<file path="src/rtl/inst_cmd_fetch.sv">
// -----------------------------------------------------------------------------
// inst_cmd_fetch
//
// Reader end of the asynchronous instruction BRAM. Walks the command list the
// processor leaves in the BRAM, decodes each header word and turns the command
// into one or more command-stream beats for the graphics pipeline.
//
// Header encoding:
//   bit31 = 1 : payload command, op = hdr[7:0], nargs = hdr[15:8]
//   bit31 = 0 : immediate command (no args), op = hdr[7:0], imm = hdr[15:8]
//   hdr   = 0 : end of list
//
// Ports:
//   clk, rst                 clock, asynchronous active-low reset
//   start, base_addr         one-cycle start pulse and word index of first header
//   addr1 / read0            header read port (addr1 = pc)
//   addr2 / read1..read4     argument burst port (addr2 = argptr, read1 = mem[addr2])
//   cmd_valid / cmd_ready    output beat handshake
//   cmd_op, cmd_imm          opcode and immediate (imm is 0 for payload commands)
//   cmd_nargs                total argument count of the command
//   cmd_data0..cmd_data3     argument lanes, data0 = lowest address
//   cmd_mask                 lane valid mask, bit0 = data0
//   cmd_first, cmd_last      first / last beat of the command
//   busy, done, error        status
// -----------------------------------------------------------------------------
module inst_cmd_fetch #(
   parameter int unsigned MEM_DEPTH = 50,
   parameter int unsigned PC_W      = 32
) (
   input  logic            clk,
   input  logic            rst,
   input  logic            start,
   input  logic [PC_W-1:0] base_addr,
   output logic [PC_W-1:0] addr1,
   output logic [PC_W-1:0] addr2,
   input  logic [31:0]     read0,
   input  logic [31:0]     read1,
   input  logic [31:0]     read2,
   input  logic [31:0]     read3,
   input  logic [31:0]     read4,
   output logic            cmd_valid,
   input  logic            cmd_ready,
   output logic [7:0]      cmd_op,
   output logic [7:0]      cmd_imm,
   output logic [7:0]      cmd_nargs,
   output logic [31:0]     cmd_data0,
   output logic [31:0]     cmd_data1,
   output logic [31:0]     cmd_data2,
   output logic [31:0]     cmd_data3,
   output logic [3:0]      cmd_mask,
   output logic            cmd_first,
   output logic            cmd_last,
   output logic            busy,
   output logic            done,
   output logic            error
);

   localparam logic [2:0] StIdle = 3'd0;
   localparam logic [2:0] StHdr  = 3'd1;
   localparam logic [2:0] StArgs = 3'd2;
   localparam logic [2:0] StDone = 3'd3;
   localparam logic [2:0] StErr  = 3'd4;

   localparam logic [PC_W-1:0] DepthPc  = PC_W'(MEM_DEPTH);
   // One extra bit so pc + nargs can never wrap before the bounds compare.
   localparam logic [PC_W:0]   DepthExt = (PC_W+1)'(MEM_DEPTH);

   // ---------------------------------------------------------------------------
   // State
   // ---------------------------------------------------------------------------
   logic [2:0]      state_q, state_d;
   logic [PC_W-1:0] pc_q, pc_d;
   logic [PC_W-1:0] argptr_q, argptr_d;
   logic [7:0]      remain_q, remain_d;
   logic [7:0]      op_q, op_d;
   logic [7:0]      nargs_q, nargs_d;
   logic            first_pend_q, first_pend_d;

   // Output beat register
   logic             valid_q, valid_d;
   logic [7:0]       beat_op_q, beat_op_d;
   logic [7:0]       beat_imm_q, beat_imm_d;
   logic [7:0]       beat_nargs_q, beat_nargs_d;
   logic [3:0][31:0] beat_data_q, beat_data_d;
   logic [3:0]       beat_mask_q, beat_mask_d;
   logic             beat_first_q, beat_first_d;
   logic             beat_last_q, beat_last_d;

   // ---------------------------------------------------------------------------
   // Header decode
   // ---------------------------------------------------------------------------
   logic            hdr_zero;
   logic            hdr_payload;
   logic [7:0]      hdr_op;
   logic [7:0]      hdr_hi;
   logic [PC_W:0]   hdr_end;
   logic            hdr_bad;
   logic            pc_oob;
   logic            slot_free;
   logic            unused_hdr;

   assign hdr_zero    = (read0 == 32'd0);
   assign hdr_payload = read0[31];
   assign hdr_op      = read0[7:0];
   assign hdr_hi      = read0[15:8];
   assign unused_hdr  = ^read0[30:16];

   // Index of the last argument word; it must still be inside the BRAM.
   assign hdr_end = {1'b0, pc_q} + (PC_W+1)'(hdr_hi);
   assign hdr_bad = (hdr_hi == 8'd0) || (hdr_end >= DepthExt);
   assign pc_oob  = (pc_q >= DepthPc);

   // The beat register may be overwritten when empty or being accepted now.
   assign slot_free = !valid_q || cmd_ready;

   // ---------------------------------------------------------------------------
   // Argument lanes
   // ---------------------------------------------------------------------------
   logic [3:0]       arg_mask;
   logic [3:0][31:0] arg_words;
   logic [3:0][31:0] arg_data;
   logic             arg_last;

   always_comb begin
      arg_mask = 4'b1111;
      if (remain_q < 8'd4) begin
         unique case (remain_q[1:0])
            2'd1:    arg_mask = 4'b0001;
            2'd2:    arg_mask = 4'b0011;
            2'd3:    arg_mask = 4'b0111;
            default: arg_mask = 4'b0000;
         endcase
      end
   end

   always_comb begin
      arg_words[0] = read1;
      arg_words[1] = read2;
      arg_words[2] = read3;
      arg_words[3] = read4;
      // Lanes past the end of the command may read beyond the list; zero them.
      for (int i = 0; i < 4; i++) begin
         arg_data[i] = arg_mask[i] ? arg_words[i] : 32'd0;
      end
   end

   assign arg_last = (remain_q <= 8'd4);

   // ---------------------------------------------------------------------------
   // Next-state logic
   // ---------------------------------------------------------------------------
   always_comb begin
      state_d      = state_q;
      pc_d         = pc_q;
      argptr_d     = argptr_q;
      remain_d     = remain_q;
      op_d         = op_q;
      nargs_d      = nargs_q;
      first_pend_d = first_pend_q;

      valid_d      = valid_q;
      beat_op_d    = beat_op_q;
      beat_imm_d   = beat_imm_q;
      beat_nargs_d = beat_nargs_q;
      beat_data_d  = beat_data_q;
      beat_mask_d  = beat_mask_q;
      beat_first_d = beat_first_q;
      beat_last_d  = beat_last_q;

      // Beat accepted (or slot already empty): drop valid unless reloaded below.
      if (slot_free) begin
         valid_d = 1'b0;
      end

      case (state_q)
         StIdle, StDone, StErr: begin
            if (start) begin
               pc_d    = base_addr;
               state_d = StHdr;
            end
         end

         StHdr: begin
            if (pc_oob) begin
               state_d = StErr;
            end else if (hdr_zero) begin
               state_d = StDone;
            end else if (!hdr_payload) begin
               if (slot_free) begin
                  valid_d      = 1'b1;
                  beat_op_d    = hdr_op;
                  beat_imm_d   = hdr_hi;
                  beat_nargs_d = 8'd0;
                  beat_data_d  = '0;
                  beat_mask_d  = 4'b0000;
                  beat_first_d = 1'b1;
                  beat_last_d  = 1'b1;
                  pc_d         = pc_q + PC_W'(1);
               end
            end else if (hdr_bad) begin
               state_d = StErr;
            end else begin
               // Latch the header; argument fetch does not need the slot yet.
               op_d         = hdr_op;
               nargs_d      = hdr_hi;
               argptr_d     = pc_q + PC_W'(1);
               remain_d     = hdr_hi;
               first_pend_d = 1'b1;
               state_d      = StArgs;
            end
         end

         StArgs: begin
            if (slot_free) begin
               valid_d      = 1'b1;
               beat_op_d    = op_q;
               beat_imm_d   = 8'd0;
               beat_nargs_d = nargs_q;
               beat_data_d  = arg_data;
               beat_mask_d  = arg_mask;
               beat_first_d = first_pend_q;
               beat_last_d  = arg_last;
               argptr_d     = argptr_q + PC_W'(4);
               remain_d     = remain_q - 8'd4;
               first_pend_d = 1'b0;
               if (arg_last) begin
                  pc_d    = pc_q + PC_W'(1) + PC_W'(nargs_q);
                  state_d = StHdr;
               end
            end
         end

         default: begin
            state_d = StIdle;
         end
      endcase
   end

   // ---------------------------------------------------------------------------
   // Registers
   // ---------------------------------------------------------------------------
   always_ff @(posedge clk or negedge rst) begin
      if (!rst) begin
         state_q      <= StIdle;
         pc_q         <= '0;
         argptr_q     <= '0;
         remain_q     <= 8'd0;
         op_q         <= 8'd0;
         nargs_q      <= 8'd0;
         first_pend_q <= 1'b0;
      end else begin
         state_q      <= state_d;
         pc_q         <= pc_d;
         argptr_q     <= argptr_d;
         remain_q     <= remain_d;
         op_q         <= op_d;
         nargs_q      <= nargs_d;
         first_pend_q <= first_pend_d;
      end
   end

   always_ff @(posedge clk or negedge rst) begin
      if (!rst) begin
         valid_q      <= 1'b0;
         beat_op_q    <= 8'd0;
         beat_imm_q   <= 8'd0;
         beat_nargs_q <= 8'd0;
         beat_data_q  <= '0;
         beat_mask_q  <= 4'b0000;
         beat_first_q <= 1'b0;
         beat_last_q  <= 1'b0;
      end else begin
         valid_q      <= valid_d;
         beat_op_q    <= beat_op_d;
         beat_imm_q   <= beat_imm_d;
         beat_nargs_q <= beat_nargs_d;
         beat_data_q  <= beat_data_d;
         beat_mask_q  <= beat_mask_d;
         beat_first_q <= beat_first_d;
         beat_last_q  <= beat_last_d;
      end
   end

   // ---------------------------------------------------------------------------
   // Outputs
   // ---------------------------------------------------------------------------
   assign addr1     = pc_q;
   assign addr2     = argptr_q;

   assign cmd_valid = valid_q;
   assign cmd_op    = beat_op_q;
   assign cmd_imm   = beat_imm_q;
   assign cmd_nargs = beat_nargs_q;
   assign cmd_data0 = beat_data_q[0];
   assign cmd_data1 = beat_data_q[1];
   assign cmd_data2 = beat_data_q[2];
   assign cmd_data3 = beat_data_q[3];
   assign cmd_mask  = beat_mask_q;
   assign cmd_first = beat_first_q;
   assign cmd_last  = beat_last_q;

   assign busy  = (state_q == StHdr) || (state_q == StArgs);
   // Completion is only reported once the final beat has left the register.
   assign done  = (state_q == StDone) && !valid_q;
   assign error = (state_q == StErr);

endmodule

</file>
<file path="config.mk">
export PLATFORM = ihp-sg13g2
export DESIGN_NAME = inst_cmd_fetch
export DESIGN_NICKNAME = d
export VERILOG_FILES = /design/src/rtl/inst_cmd_fetch.sv
export SDC_FILE = /design/constraint.sdc
export NUM_CORES = 1
export LEC_CHECK = 0
export BUFFER_PORTS_ARGS = -buffer_cell sg13g2_buf_2
export CORE_MARGIN = 20
export CORE_UTILIZATION = 54
export DETAILED_ROUTE_END_ITERATION = 10
export PLACE_DENSITY_LB_ADDON = 0.05
export SLEW_MARGIN = 10
export SYNTH_ARGS = -nofsm -noshare
export SYNTH_HDL_FRONTEND = slang
export SYNTH_SLANG_ARGS = --single-unit
export TNS_END_PERCENT = 20
</file>
<file path="constraint.sdc">
create_clock -name clk -period 2.8 [get_ports clk]
set_input_delay 0.14 -clock clk [delete_from_list [all_inputs] [get_ports clk]]
set_output_delay 0.14 -clock clk [all_outputs]
set_load 0.02 [all_outputs]
</file>
Word level (Yosys, flattened, before mapping). Cells that the tools add are included.

Bits in read-only memories: 0. Register bits after elaboration: 251. RAM bits: 0. Memories: 0. Word-level logic and storage cells: 146. Latch bits: 0. Input bits: 196.

Equality and inequality tests: 17. Reduce and logical (&&, ||, !) cells: 16. Add/sub/neg operators: 5. Mux-type cells: 83. Bitwise logic cells: 3. Shift-type cells: 0. Divide/modulo/power cells: 0. Multiply operators: 0. $lt $le $gt $ge: 4.

Operators with widths (count): 128-bit two-way mux (5); 32-bit two-way mux (16); 128-bit case mux with 2 select lines (1); 8-bit two-way mux (19); 32-bit case mux with 3 select lines (1); 32-bit case mux with 2 select lines (1); 8-bit case mux with 2 select lines (4); 32-bit by 8-bit adder with 33-bit output (1); 33-bit by 6-bit greater-or-equal comparator with 1-bit output (second input constant) (1); 32-bit by 1-bit adder with 32-bit output (second input constant) (1); 32-bit by 3-bit adder with 32-bit output (second input constant) (1); 32-bit by 8-bit adder with 32-bit output (1); 32-bit by 6-bit greater-or-equal comparator with 1-bit output (second input constant) (1); 32-bit logical NOT (1); 4-bit two-way mux (6); 3-bit two-way mux (7); 2-bit inequality test (second input constant) (9); 3-bit case mux with 3 select lines (2); 1-bit two-way mux (16); 6-bit AND reduction (2); 8-bit by 3-bit <= comparator with 1-bit output (second input constant) (1); 8-bit logical NOT (1); 8-bit by 3-bit less-than comparator with 1-bit output (second input constant) (1); 1-bit case mux with 2 select lines (4); other kinds (19) (25).

Longest topological paths before layout. Gate-level depths: netlist of the first run.

Depth after elaboration: 8. Mapped depth: 16.

Worst setup path after synthesis of the first run. Ideal clock, no wire load.

Path kind: reg-to-reg. Start point: register pc_q[11] (netlist: addr1[11]). End point: register nargs_q[3]. Slack: 0.579 ns. Data required time: 2.678 ns. Clock period less this slack: 2.221 ns. Arrival: 2.099 ns. Stages on the path, launching flop included: 16. Path buffers: 5. Path through: dfrbpq_1 buf_8 nand4_1 or4_1 buf_1 or2_1 or3_1 a22oi_1 nor3_1 a21o_1 buf_1 or4_1 buf_8 nor2_2 buf_8 mux2_1.

Cells in the longest elaborated chain, start to end: 5. Elaborated cells on any way between the ends: 7. Classes of those cells: 1 x add/sub; 2 x order compare; 2 x bitwise; 2 x reduce/logical.

RTL lines: start, declared (RTL line 72) `logic [PC_W-1:0] pc_q, pc_d;`; start signal, assigned (RTL line 253) `pc_q <= pc_d;`; 32-bit by 8-bit adder with 33-bit output (RTL line 109) `assign hdr_end = {1'b0, pc_q} + (PC_W+1)'(hdr_hi);`; 33-bit by 6-bit greater-or-equal comparator with 1-bit output (RTL line 110) `assign hdr_bad = (hdr_hi == 8'd0) || (hdr_end >= DepthExt);`; 1-bit logical OR (RTL line 110); 1-bit NOT (no line); 5-bit AND reduction (no line) *; end signal, assigned (RTL line 257) `nargs_q <= nargs_d;`; end, declared (RTL line 76) `logic [7:0] nargs_q, nargs_d;`.

Every way passes the cells marked *; elsewhere a longest branch is shown, timed or not. A chain may end at the register's enable or synchronous reset.

Worst setup path in the final report of the first run.
Start point: register pc_q[3] (netlist: addr1[3]). End point: register op_q[1].

Cells in the longest elaborated chain, start to end: 5. Elaborated cells on any way between the ends: 7. Classes of those cells: 1 x add/sub; 2 x order compare; 2 x bitwise; 2 x reduce/logical.

RTL lines: 32-bit by 8-bit adder with 33-bit output (RTL line 109); 33-bit by 6-bit greater-or-equal comparator with 1-bit output (RTL line 110); 1-bit logical OR (RTL line 110); 1-bit NOT (no line); 5-bit AND reduction (no line) *; end signal, assigned (RTL line 256) `op_q <= op_d;`; end, declared (RTL line 75) `logic [7:0] op_q, op_d;`.

Marked as above.

==> flow_summary.yaml, run 1 <==
run_status:
  status: "complete, no violations"
synthesis:
  synth_area_um2: 25500
  synth-seq-cells: 251
  netlist-cell-type-count: 35
  yosysWarningCount: 1
  syn_avg_cell_area_um2: 15.3
  synthFlopType: "dfrbpq_1"
  yosysSeqAreaShare_pct: 48.3
  postSynthCellCount: 1667
  yosys-top-cells-area: "dfrbpq_1 48%, o21ai_1 6.8%, a22oi_1 5.9%"
  yosysTopAreaCell: "dfrbpq_1"
  synth_top_cell_area_share_pct: 48.3
  synth_nets: 1863
die:
  die_x_um: 257
  start_util_pct: 55.4
  die-area_um2: 66100
  rows: 56
  fp.coreArea_um2: 45900
  nWellTaps: 0
  ios: 422
  die_y_um: 257
critical_path:
  cp.arrival_ns: 2.82
  crit_family: "simple AND/OR/NAND/NOR gates"
  required_ns: 2.97
  r2r_start: "addr1[3]"
  cp-end-kind: "register"
  crit_chain: "nor3_1 -> o21ai_1 -> nand3_1 -> o21ai_1 -> nand4_1 -> a22oi_1 -> nand4_1 -> or4_1 -> nor2_2 -> buf_2 -> mux2_1"
  cp.buffers_inverters: 1
  slowest_stage: "o21ai_1"
  crit_path_max_fanout: 8
  cp-start-kind: "register"
  setup.worst_path.class: "reg -> reg"
  crit_start: "addr1[3]"
  critical-path-max-stage-delay_ns: 0.33
finish:
  drive_gt1_share_pct: 22.6
  fin_cells: 2220
  area_delta_synth_final_pct: 24.3
  finalNetCount: 2417
  fin_util_pct: 68.9
  num_antenna_cells: 0
grt:
  gr-total-overflow: 0
  top_usage_layer: "Metal2"
  grt_util_metal4_pct: 0.264
  antenna_found_initial: 0
  use_metal2_pct: 31.5
  use_metal3_pct: 23.1
  grt_pass1_wl_mm: 104
  grt_use_total_pct: 13.5
  grt_pass1_vias: 14300
  grt_max_degree: 9
timing:
  fmax_mhz: 377
  worst_pin_slew_ns: 0.484
  rsz0062_at_grt: "yes"
  maxSlewHeadroom_pct: 80.7
  fin_crit_sh_pct: 94.8
  skew_ns: 0.0163
  setup_viol: 0
  hold_viol: 0
  post-route-min-period_ns: 2.66
  finalWorstSetupSlack_ns: 0.144
  fanout_violations: 0
  report.final.slew_viol_count: 0
drt:
  drt_wl_total_mm: 71.3
  routed_via_density: 6.49
  dr_total_vias: 14400
  routed-wl-metal3_mm: 34.4
  drtIter0Drc: 904
  antenna_left: 0
  wire_per_inst_um: 32.1
  firstDrtPassIters: 5
  wl_metal2_mm: 33.9
  wl_metal4_mm: 2.92
  drc: 0
power:
  p_leak_nw: 1090
  peakVddDrop_mv: 7.90
  p_per_area_nw_per_um2: 339
flow_run:
  drv_cap: 0
clock_network:
  cts_buffer_depth: 3
  cts.sinks: 251
  cts_buffers: 41
  clk_latency_ns: 0.30
  htree_levels: 3
  path_clk_slew_ns: 0.03
  clockRootBuffer: "buf_8"
  cts_tree: "done"
min_path:
  min_from: "read4[19]"
  hp-class: "in -> reg"
place:
  place_hpwl_mm: 57.5
  globalplace.congestion: 0.555
  portBuffers: 421
  dp.cells: 2148
  dp_slack_ns: 0.141
==> flip-flops by register name (all words and copies together), names as in the netlist, 3 cells and up <==
| signal | cells |
|---|---|
| cmd_data1 | 32 |
| cmd_data2 | 32 |
| addr1 | 32 |
| addr2 | 32 |
| nargs_q | 8 |
| cmd_data0 | 32 |
| remain_q | 8 |
| cmd_op | 8 |
| cmd_data3 | 32 |
| state_q | 3 |
| op_q | 8 |
| cmd_imm | 8 |
| cmd_nargs | 8 |
| cmd_mask | 4 |
==> logic make-up (layout without fill, tap and decap cells) <==
| family | Yosys count | after routing | synth area share [%] |
|---|---|---|---|
| xor+xnor | 36 | 36 | 2.05 |
| buf+inv | 320 | 873 | 9.26 |
| compound gates | 456 | 456 | 18.0 |
| mux | 24 | 24 | 1.71 |
| flops | 251 | 251 | 48.3 |
| simple gates | 580 | 580 | 20.6 |
==> per-layer routing <==
layer   vias up  part of all wire [%]
Metal4       12                   4.1
Metal3      470                    48
Metal1     7082                     -
Metal2     6839                    48
Metal5        -                  0.12
==> cell type report <==
| type | instances | area (um^2) |
|---|---|---|
| multi-input combinational | 1096 | 10800 |
| clock buffer | 42 | 1710 |
| timing repair buffer | 667 | 5940 |
| fill | 2271 | 14300 |
| sequential | 251 | 12300 |
| inverter | 164 | 894 |
==> worst paths after layout <==
kind / to / slack (ns) / cells after the start
min in group asynchronous: remain_q[5] / 0.29 / 2
min: cmd_data3[19] / 0.02 / 3
min reg2reg: cmd_nargs[4] / 0.28 / 2
max reg2reg: op_q[1] / 0.14 / 11
max: op_q[1] / 0.14 / 11
max in group asynchronous: addr1[0] / 1.74 / 5
==> metrics by stage <==
step	setup TNS (ns)	total power, mW	hold WS [ns]	instance area [um^2]
global route	-0.0312	11.1	0.000530	31700
floorplan	0	6.95	0.237	25500
global placement	0	7.65	0.271	29500
finish	0	10.7	0.0197	31700
detailed placement	0	7.69	0.276	29500
CTS	0	10.7	0.000600	31400
==> Yosys cell counts, drive strengths merged (21+ instances only) <==
master and n:
mux2 24, a22oi 139, nor4 34, o21ai 190, nand2 186, xnor2 27, a21o 26, nor2 83
inv 164, a21oi 81, and2 34, dfrbpq 251, and3 21, buf 156, nand2b 21, nand4 30
nor3 43, nand3 58
==> cells in the final DEF (no fill, tap or decap), types with 3 or more instances in the layout <==
master	count
xor2_1	9
a21oi_1	81
nor2b_1	11
nor2_2	3
nand3_1	58
nor3_2	4
a221oi_1	20
buf_2	441
inv_1	163
a21o_1	26
and4_1	15
or3_1	10
and3_1	20
or4_1	7
or2_1	15
nand4_1	30
dfrbpq_1	251
nand2b_1	20
o21ai_1	190
buf_8	11
nor4_1	30
nor2_1	80
mux2_1	24
a22oi_1	139
xnor2_1	27
nand2_1	185
nand3b_1	12
buf_1	194
nor3_1	39
nor4_2	4
buf_16	33
and2_1	34
dlygate4sd3_1	28
==> repair_timing <==
item	4_1_cts	5_1_grt
resized for setup	0	1
setup buffers	0	2
hold buffers	16	12
setup endpoints to repair	0	11
endpoints found under the hold margin	16	12
==> where the power goes <==
part | internal, mW | switching [mW]
Combinational | 0.869 | 1.54
Sequential | 5.10 | 0.222
Clock | 1.95 | 1.05
==> worst reg2reg max path: cells and delay by family (launching register included) <==
kind	cells	stage delay, ns
AO/OA/AOI/OAI	3	0.74
flip-flops	1	0.28
AND/OR/NAND/NOR	6	1.11
multiplexers	1	0.19
buffers and inverters	1	0.20
Note: power is estimated with default switching activity, not from simulation.
==> inputs of run 2 (changes only) <==
Settings changed: CELL_PAD_IN_SITES_DETAIL_PLACEMENT from default to 0, CELL_PAD_IN_SITES_GLOBAL_PLACEMENT from default to 2, CORE_UTILIZATION 54 to 34, SETUP_SLACK_MARGIN from default to 0.02.
==> flow_summary.yaml, run 2 (synthesis gave the netlist of run 1 again) <==
power:
  internal_power_mw: 8.02
  p_per_area_nw_per_um2: 329
  switchingPower_mw: 2.97
  peakVddDrop_mv: 5.95
  seqPwrFrac_pct: 48.6
  p_sw_share_pct: 27.0
  power_frac_clock_pct: 27.8
  p_leak_nw: 2680
  comb_power_share_pct: 23.7
timing:
  fin_crit_sh_pct: 92.1
  fmax_mhz: 388
  setup_viol: 0
  rsz0062_at_grt: "no"
  report.final.slew_viol_count: 0
  fanout_violations: 0
  setup_tns_ns: 0
  post-route-min-period_ns: 2.58
  skew_ns: 0.0222
  hold_viol: 0
  worst_pin_slew_ns: 0.500
  maxSlewHeadroom_pct: 80.1
drt:
  wire_per_inst_um: 33.9
  drt_wl_total_mm: 79.0
  antenna_left: 0
  firstDrtPassIters: 4
  routed_via_density: 6.21
  drc: 0
  dr_total_vias: 14500
  drtIter0Drc: 757
critical_path:
  setup.worst_path.class: "reg -> reg"
  cp.arrival_ns: 2.77
  cp-end-kind: "register"
  crit_path_max_fanout: 8
  cp-start-kind: "register"
  required_ns: 2.99
  r2r_start: "addr1[3]"
  crit_start: "addr1[3]"
grt:
  grt_pass1_vias: 15200
  grt_use_total_pct: 10.1
  gr-total-overflow: 0
  grt_pass1_wl_mm: 114
  antenna_found_initial: 0
  grt_max_degree: 9
place:
  place_area_um2: 29600
  place_hpwl_mm: 63.6
  globalplace.congestion: 0.593
  portBuffers: 421
clock_network:
  cts_buffers: 41
  cts_buffer_depth: 3
  path_clk_slew_ns: 0.03
  clk_latency_ns: 0.32
  htree_levels: 3
  cts.sinks: 251
  clockRootBuffer: "buf_8"
  cts_tree: "done"
finish:
  drive_gt1_share_pct: 21.4
  num_antenna_cells: 0
  fillers: 4499
  final_area_um2: 33500
  seq_area_um2: 12300
  multi_input_area_um2: 10800
  area_delta_synth_final_pct: 31.4
  final_cell_mix: "433 x buf_2, 251 x dfrbpq_1, 206 x buf_1"
  layout_commonest_cell: "buf_2"
  finalNetCount: 2529
flow_run:
  drv_cap: 0
die:
  die-area_um2: 98400
  die_y_um: 314
  nWellTaps: 0
  ios: 422
  die_x_um: 314
  rows: 71
  fp.coreArea_um2: 73300
  start_util_pct: 34.7
min_path:
  hp-class: "in -> reg"
  min_from: "read4[2]"
run_status:
  status: "complete, no violations"
## run 2: changes by cell type in the layout (fill, tap and decap cells not counted)
cell           delta
dlygate4sd3_1   +103
buf_8             +4
nand2b_2          -1
nand2b_1          +1
buf_4             +1
nor2_2            +1
buf_2             -8
nor2_1            -1
buf_1            +12
## run 2: through the flow
step	worst slack, ns	total power [mW]	instances	hold slack [ns]	utilization [%]
2_1_floorplan	0.579	6.95	1667	0.237	-
5_1_grt	0.0218	11.5	2332	0.00239	45.6
6_report	0.221	11.0	2332	0.0329	45.6
3_5_place_dp	0.183	7.85	2157	0.276	40.4
4_1_cts	0.153	11.0	2327	0.0000699	45.5
3_3_place_gp	0.204	7.85	2157	0.271	40.4
## run 2: path summary, 6_finish.rpt
check / end / slack (ns) / cells past startpoint
setup / recovery: op_q[2] / 0.22 / 12
hold / removal: cmd_data3[2] / 0.03 / 3
setup reg to reg: op_q[2] / 0.22 / 12
hold reg to reg: cmd_data3[3] / 0.28 / 2
max in group asynchronous: addr1[30] / 1.86 / 5
min in group asynchronous: addr2[24] / 0.09 / 1
## run 2: worst max-delay path, cell delays in order, from the launching register on
cell and delay (ns):
dfrbpq_1 0.27, nor3_1 0.07, o21ai_1 0.36, nand3_1 0.20, o21ai_1 0.13, buf_2 0.14
nand4_1 0.12, a22oi_1 0.11, nand4_1 0.21, or4_1 0.30, nor2_2 0.22, buf_8 0.15
mux2_1 0.16
## run 2: layer usage
layer,vias up,wire length (um),part of all wire (%),track usage (%)
Metal1,7305,-,-,-
Metal2,6907,37500,47,22.6
Metal3,261,39800,50,18.2
Metal4,2,1630,2.1,0.0867
Metal5,-,13,0.016,0
## run 2: layout make-up
cell class | instances | area share (%)
Inverter | 164 | 2.67
Clock buffer | 42 | 5.11
Sequential cell | 251 | 36.8
Multi-Input combinational cell | 1096 | 32.3
Timing Repair Buffer | 779 | 23.2
## run 2: power by group through the flow
stage,Clock [mW],Combinational [mW],Sequential [mW]
finish,3.05,2.60,5.34
global route,3.21,2.87,5.37
CTS,3.08,2.59,5.34
detailed placement,0,2.47,5.38
global placement,0,2.48,5.37
floorplan,0,1.62,5.33
## run 2: timing repair
action                                 CTS  global route
endpoints found under the hold margin  128             3
hold buffers                           128             3
setup endpoints to repair                0            42
setup buffers                            0             2
gates resized for setup                  0             1
==> inputs of run 3 (changes only) <==
Settings changed: CORE_UTILIZATION 34 to 36.
Clock period 2.8 ns to 3 ns, I/O delays scaled along.
==> flow_summary.yaml, run 3 (synthesis gave the netlist of run 1 again) <==
finish:
  num_antenna_cells: 0
  fillers: 4321
  final_cell_mix: "432 x buf_2, 251 x dfrbpq_1, 192 x buf_1"
  area_delta_synth_final_pct: 24.4
  drive_gt1_share_pct: 22.2
  final_area_um2: 31700
  layout_commonest_cell: "buf_2"
  finalNetCount: 2414
die:
  die_x_um: 306
  start_util_pct: 36.8
  die_y_um: 306
  nWellTaps: 0
  rows: 69
  ios: 422
  die-area_um2: 93600
  fp.coreArea_um2: 69200
timing:
  setup_tns_ns: 0
  hold_viol: 0
  report.final.slew_viol_count: 0
  fanout_violations: 0
  setup_viol: 0
  worst_pin_slew_ns: 0.514
  fin_crit_sh_pct: 91.0
  rsz0062_at_grt: "no"
  hold_slack_ns: 0.0301
  post-route-min-period_ns: 2.73
  fmax_mhz: 366
  finalWorstSetupSlack_ns: 0.269
  maxSlewHeadroom_pct: 79.5
  skew_ns: 0.0151
grt:
  antenna_found_initial: 0
  gr-total-overflow: 0
  grt_pass1_vias: 14400
  grt_use_total_pct: 10.3
  grt_max_degree: 9
  grt_pass1_wl_mm: 110
power:
  seqPwrFrac_pct: 49.3
  power_frac_clock_pct: 28.2
  peakVddDrop_mv: 6.35
  p_leak_nw: 2500
  p_sw_share_pct: 27.0
  switchingPower_mw: 2.73
  p_per_area_nw_per_um2: 319
  internal_power_mw: 7.38
  comb_power_share_pct: 22.5
run_status:
  status: "complete, no violations"
critical_path:
  cp-end-kind: "register"
  cp.buffers_inverters: 2
  reg2regPathDepth: 12
  slowest_stage: "or4_1"
  crit_family: "simple AND/OR/NAND/NOR gates"
  crit_path_max_fanout: 8
  cp.arrival_ns: 2.90
  critical-path-max-stage-delay_ns: 0.31
  critical_path.most_common_cell: "nand4_1"
  crit_chain: "buf_1 -> nand4_1 -> nor4_1 -> nand3_1 -> xor2_1 -> nand4_1 -> a221oi_1 -> nand4_1 -> or4_1 -> nor2_2 -> buf_2 -> mux2_1"
  setup.worst_path.class: "reg -> reg"
  path_depth: 12
  required_ns: 3.17
  r2r_start: "addr1[22]"
  crit_start: "addr1[22]"
  cp-start-kind: "register"
clock_network:
  cts.sinks: 251
  clockRootBuffer: "buf_8"
  htree_levels: 3
  cts_buffers: 41
  post_cts_resized: 0
  cts_buffer_depth: 3
  path_clk_slew_ns: 0.03
  clk_latency_ns: 0.30
  cts_tree: "done"
min_path:
  min_from: "read4[31]"
  hold_depth: 3
  hp-class: "in -> reg"
drt:
  routed_via_density: 6.21
  wire_per_inst_um: 34.5
  firstDrtPassIters: 4
  antenna_left: 0
  drtIter0Drc: 656
  dr_total_vias: 13800
  drt_wl_total_mm: 76.6
  drc: 0
place:
  place_hpwl_mm: 62.7
  dp_slack_ns: 0.208
  portBuffers: 421
  place_area_um2: 29400
  globalplace.congestion: 0.600
flow_run:
  drv_cap: 0
[run 3: cell types whose count changed in the layout (fill, tap and decap cells not counted)]
cell	change
dlygate4sd3_1	-96
buf_1	-14
buf_8	-4
buf_2	-1
nor2_1	+1
nor2_2	-1
[run 3: final timing paths]
path / to / slack, ns
max: nargs_q[3] / 0.27
min: cmd_data3[31] / 0.03
max reg2reg: nargs_q[3] / 0.27
min reg2reg: cmd_data3[11] / 0.28
max in group asynchronous: cmd_data0[9] / 1.87
min in group asynchronous: op_q[1] / 0.14
[run 3: final cells by class]
class	count	area (um^2)	share of cell area, %
flip-flops and latches	251	12300	38.8
inverters	164	894	2.82
clock buffers	42	1710	5.40
repair buffers	664	5970	18.9
multi-input cells	1096	10800	34.1
[run 3: worst min-delay path: stages]
cell and delay (ns):
buf_2 0.06, nand2_1 0.03, o21ai_1 0.05
[run 3: routing by layer]
layer / vias up / part of all wire, % / wire, um / track usage [%]
Metal1: 7075 / - / - / -
Metal2: 6498 / 48 / 36900 / 23.1
Metal3: 197 / 50 / 38500 / 18.5
Metal4: 4 / 1.4 / 1070 / 0
Metal5: - / 0.078 / 60 / 0
[run 3: power groups by stage]
stage	clock, mW	sequential [mW]	combinational, mW
after CTS	2.88	4.99	2.27
final	2.85	4.99	2.28
after floorplan	0	4.97	1.51
after global placement	0	5.01	2.24
after detailed placement	0	5.02	2.23
after global routing	3.00	5.01	2.51
[run 3: timing repair]
item                                    4_1_cts  5_1_grt
setup buffers                                 0        3
endpoints found under the setup margin        0       13
hold buffers                                 31        4
endpoints found under the hold margin        31        4
[run 3: metrics by stage]
| step | utilization, % | power, mW | std cells |
|---|---|---|---|
| 2_1_floorplan | - | 6.49 | 1667 |
| 3_3_place_gp | 42.4 | 7.25 | 2137 |
| 3_5_place_dp | 42.4 | 7.25 | 2137 |
| 4_1_cts | 45.6 | 10.1 | 2210 |
| 5_1_grt | 45.8 | 10.5 | 2217 |
| 6_report | 45.8 | 10.1 | 2217 |
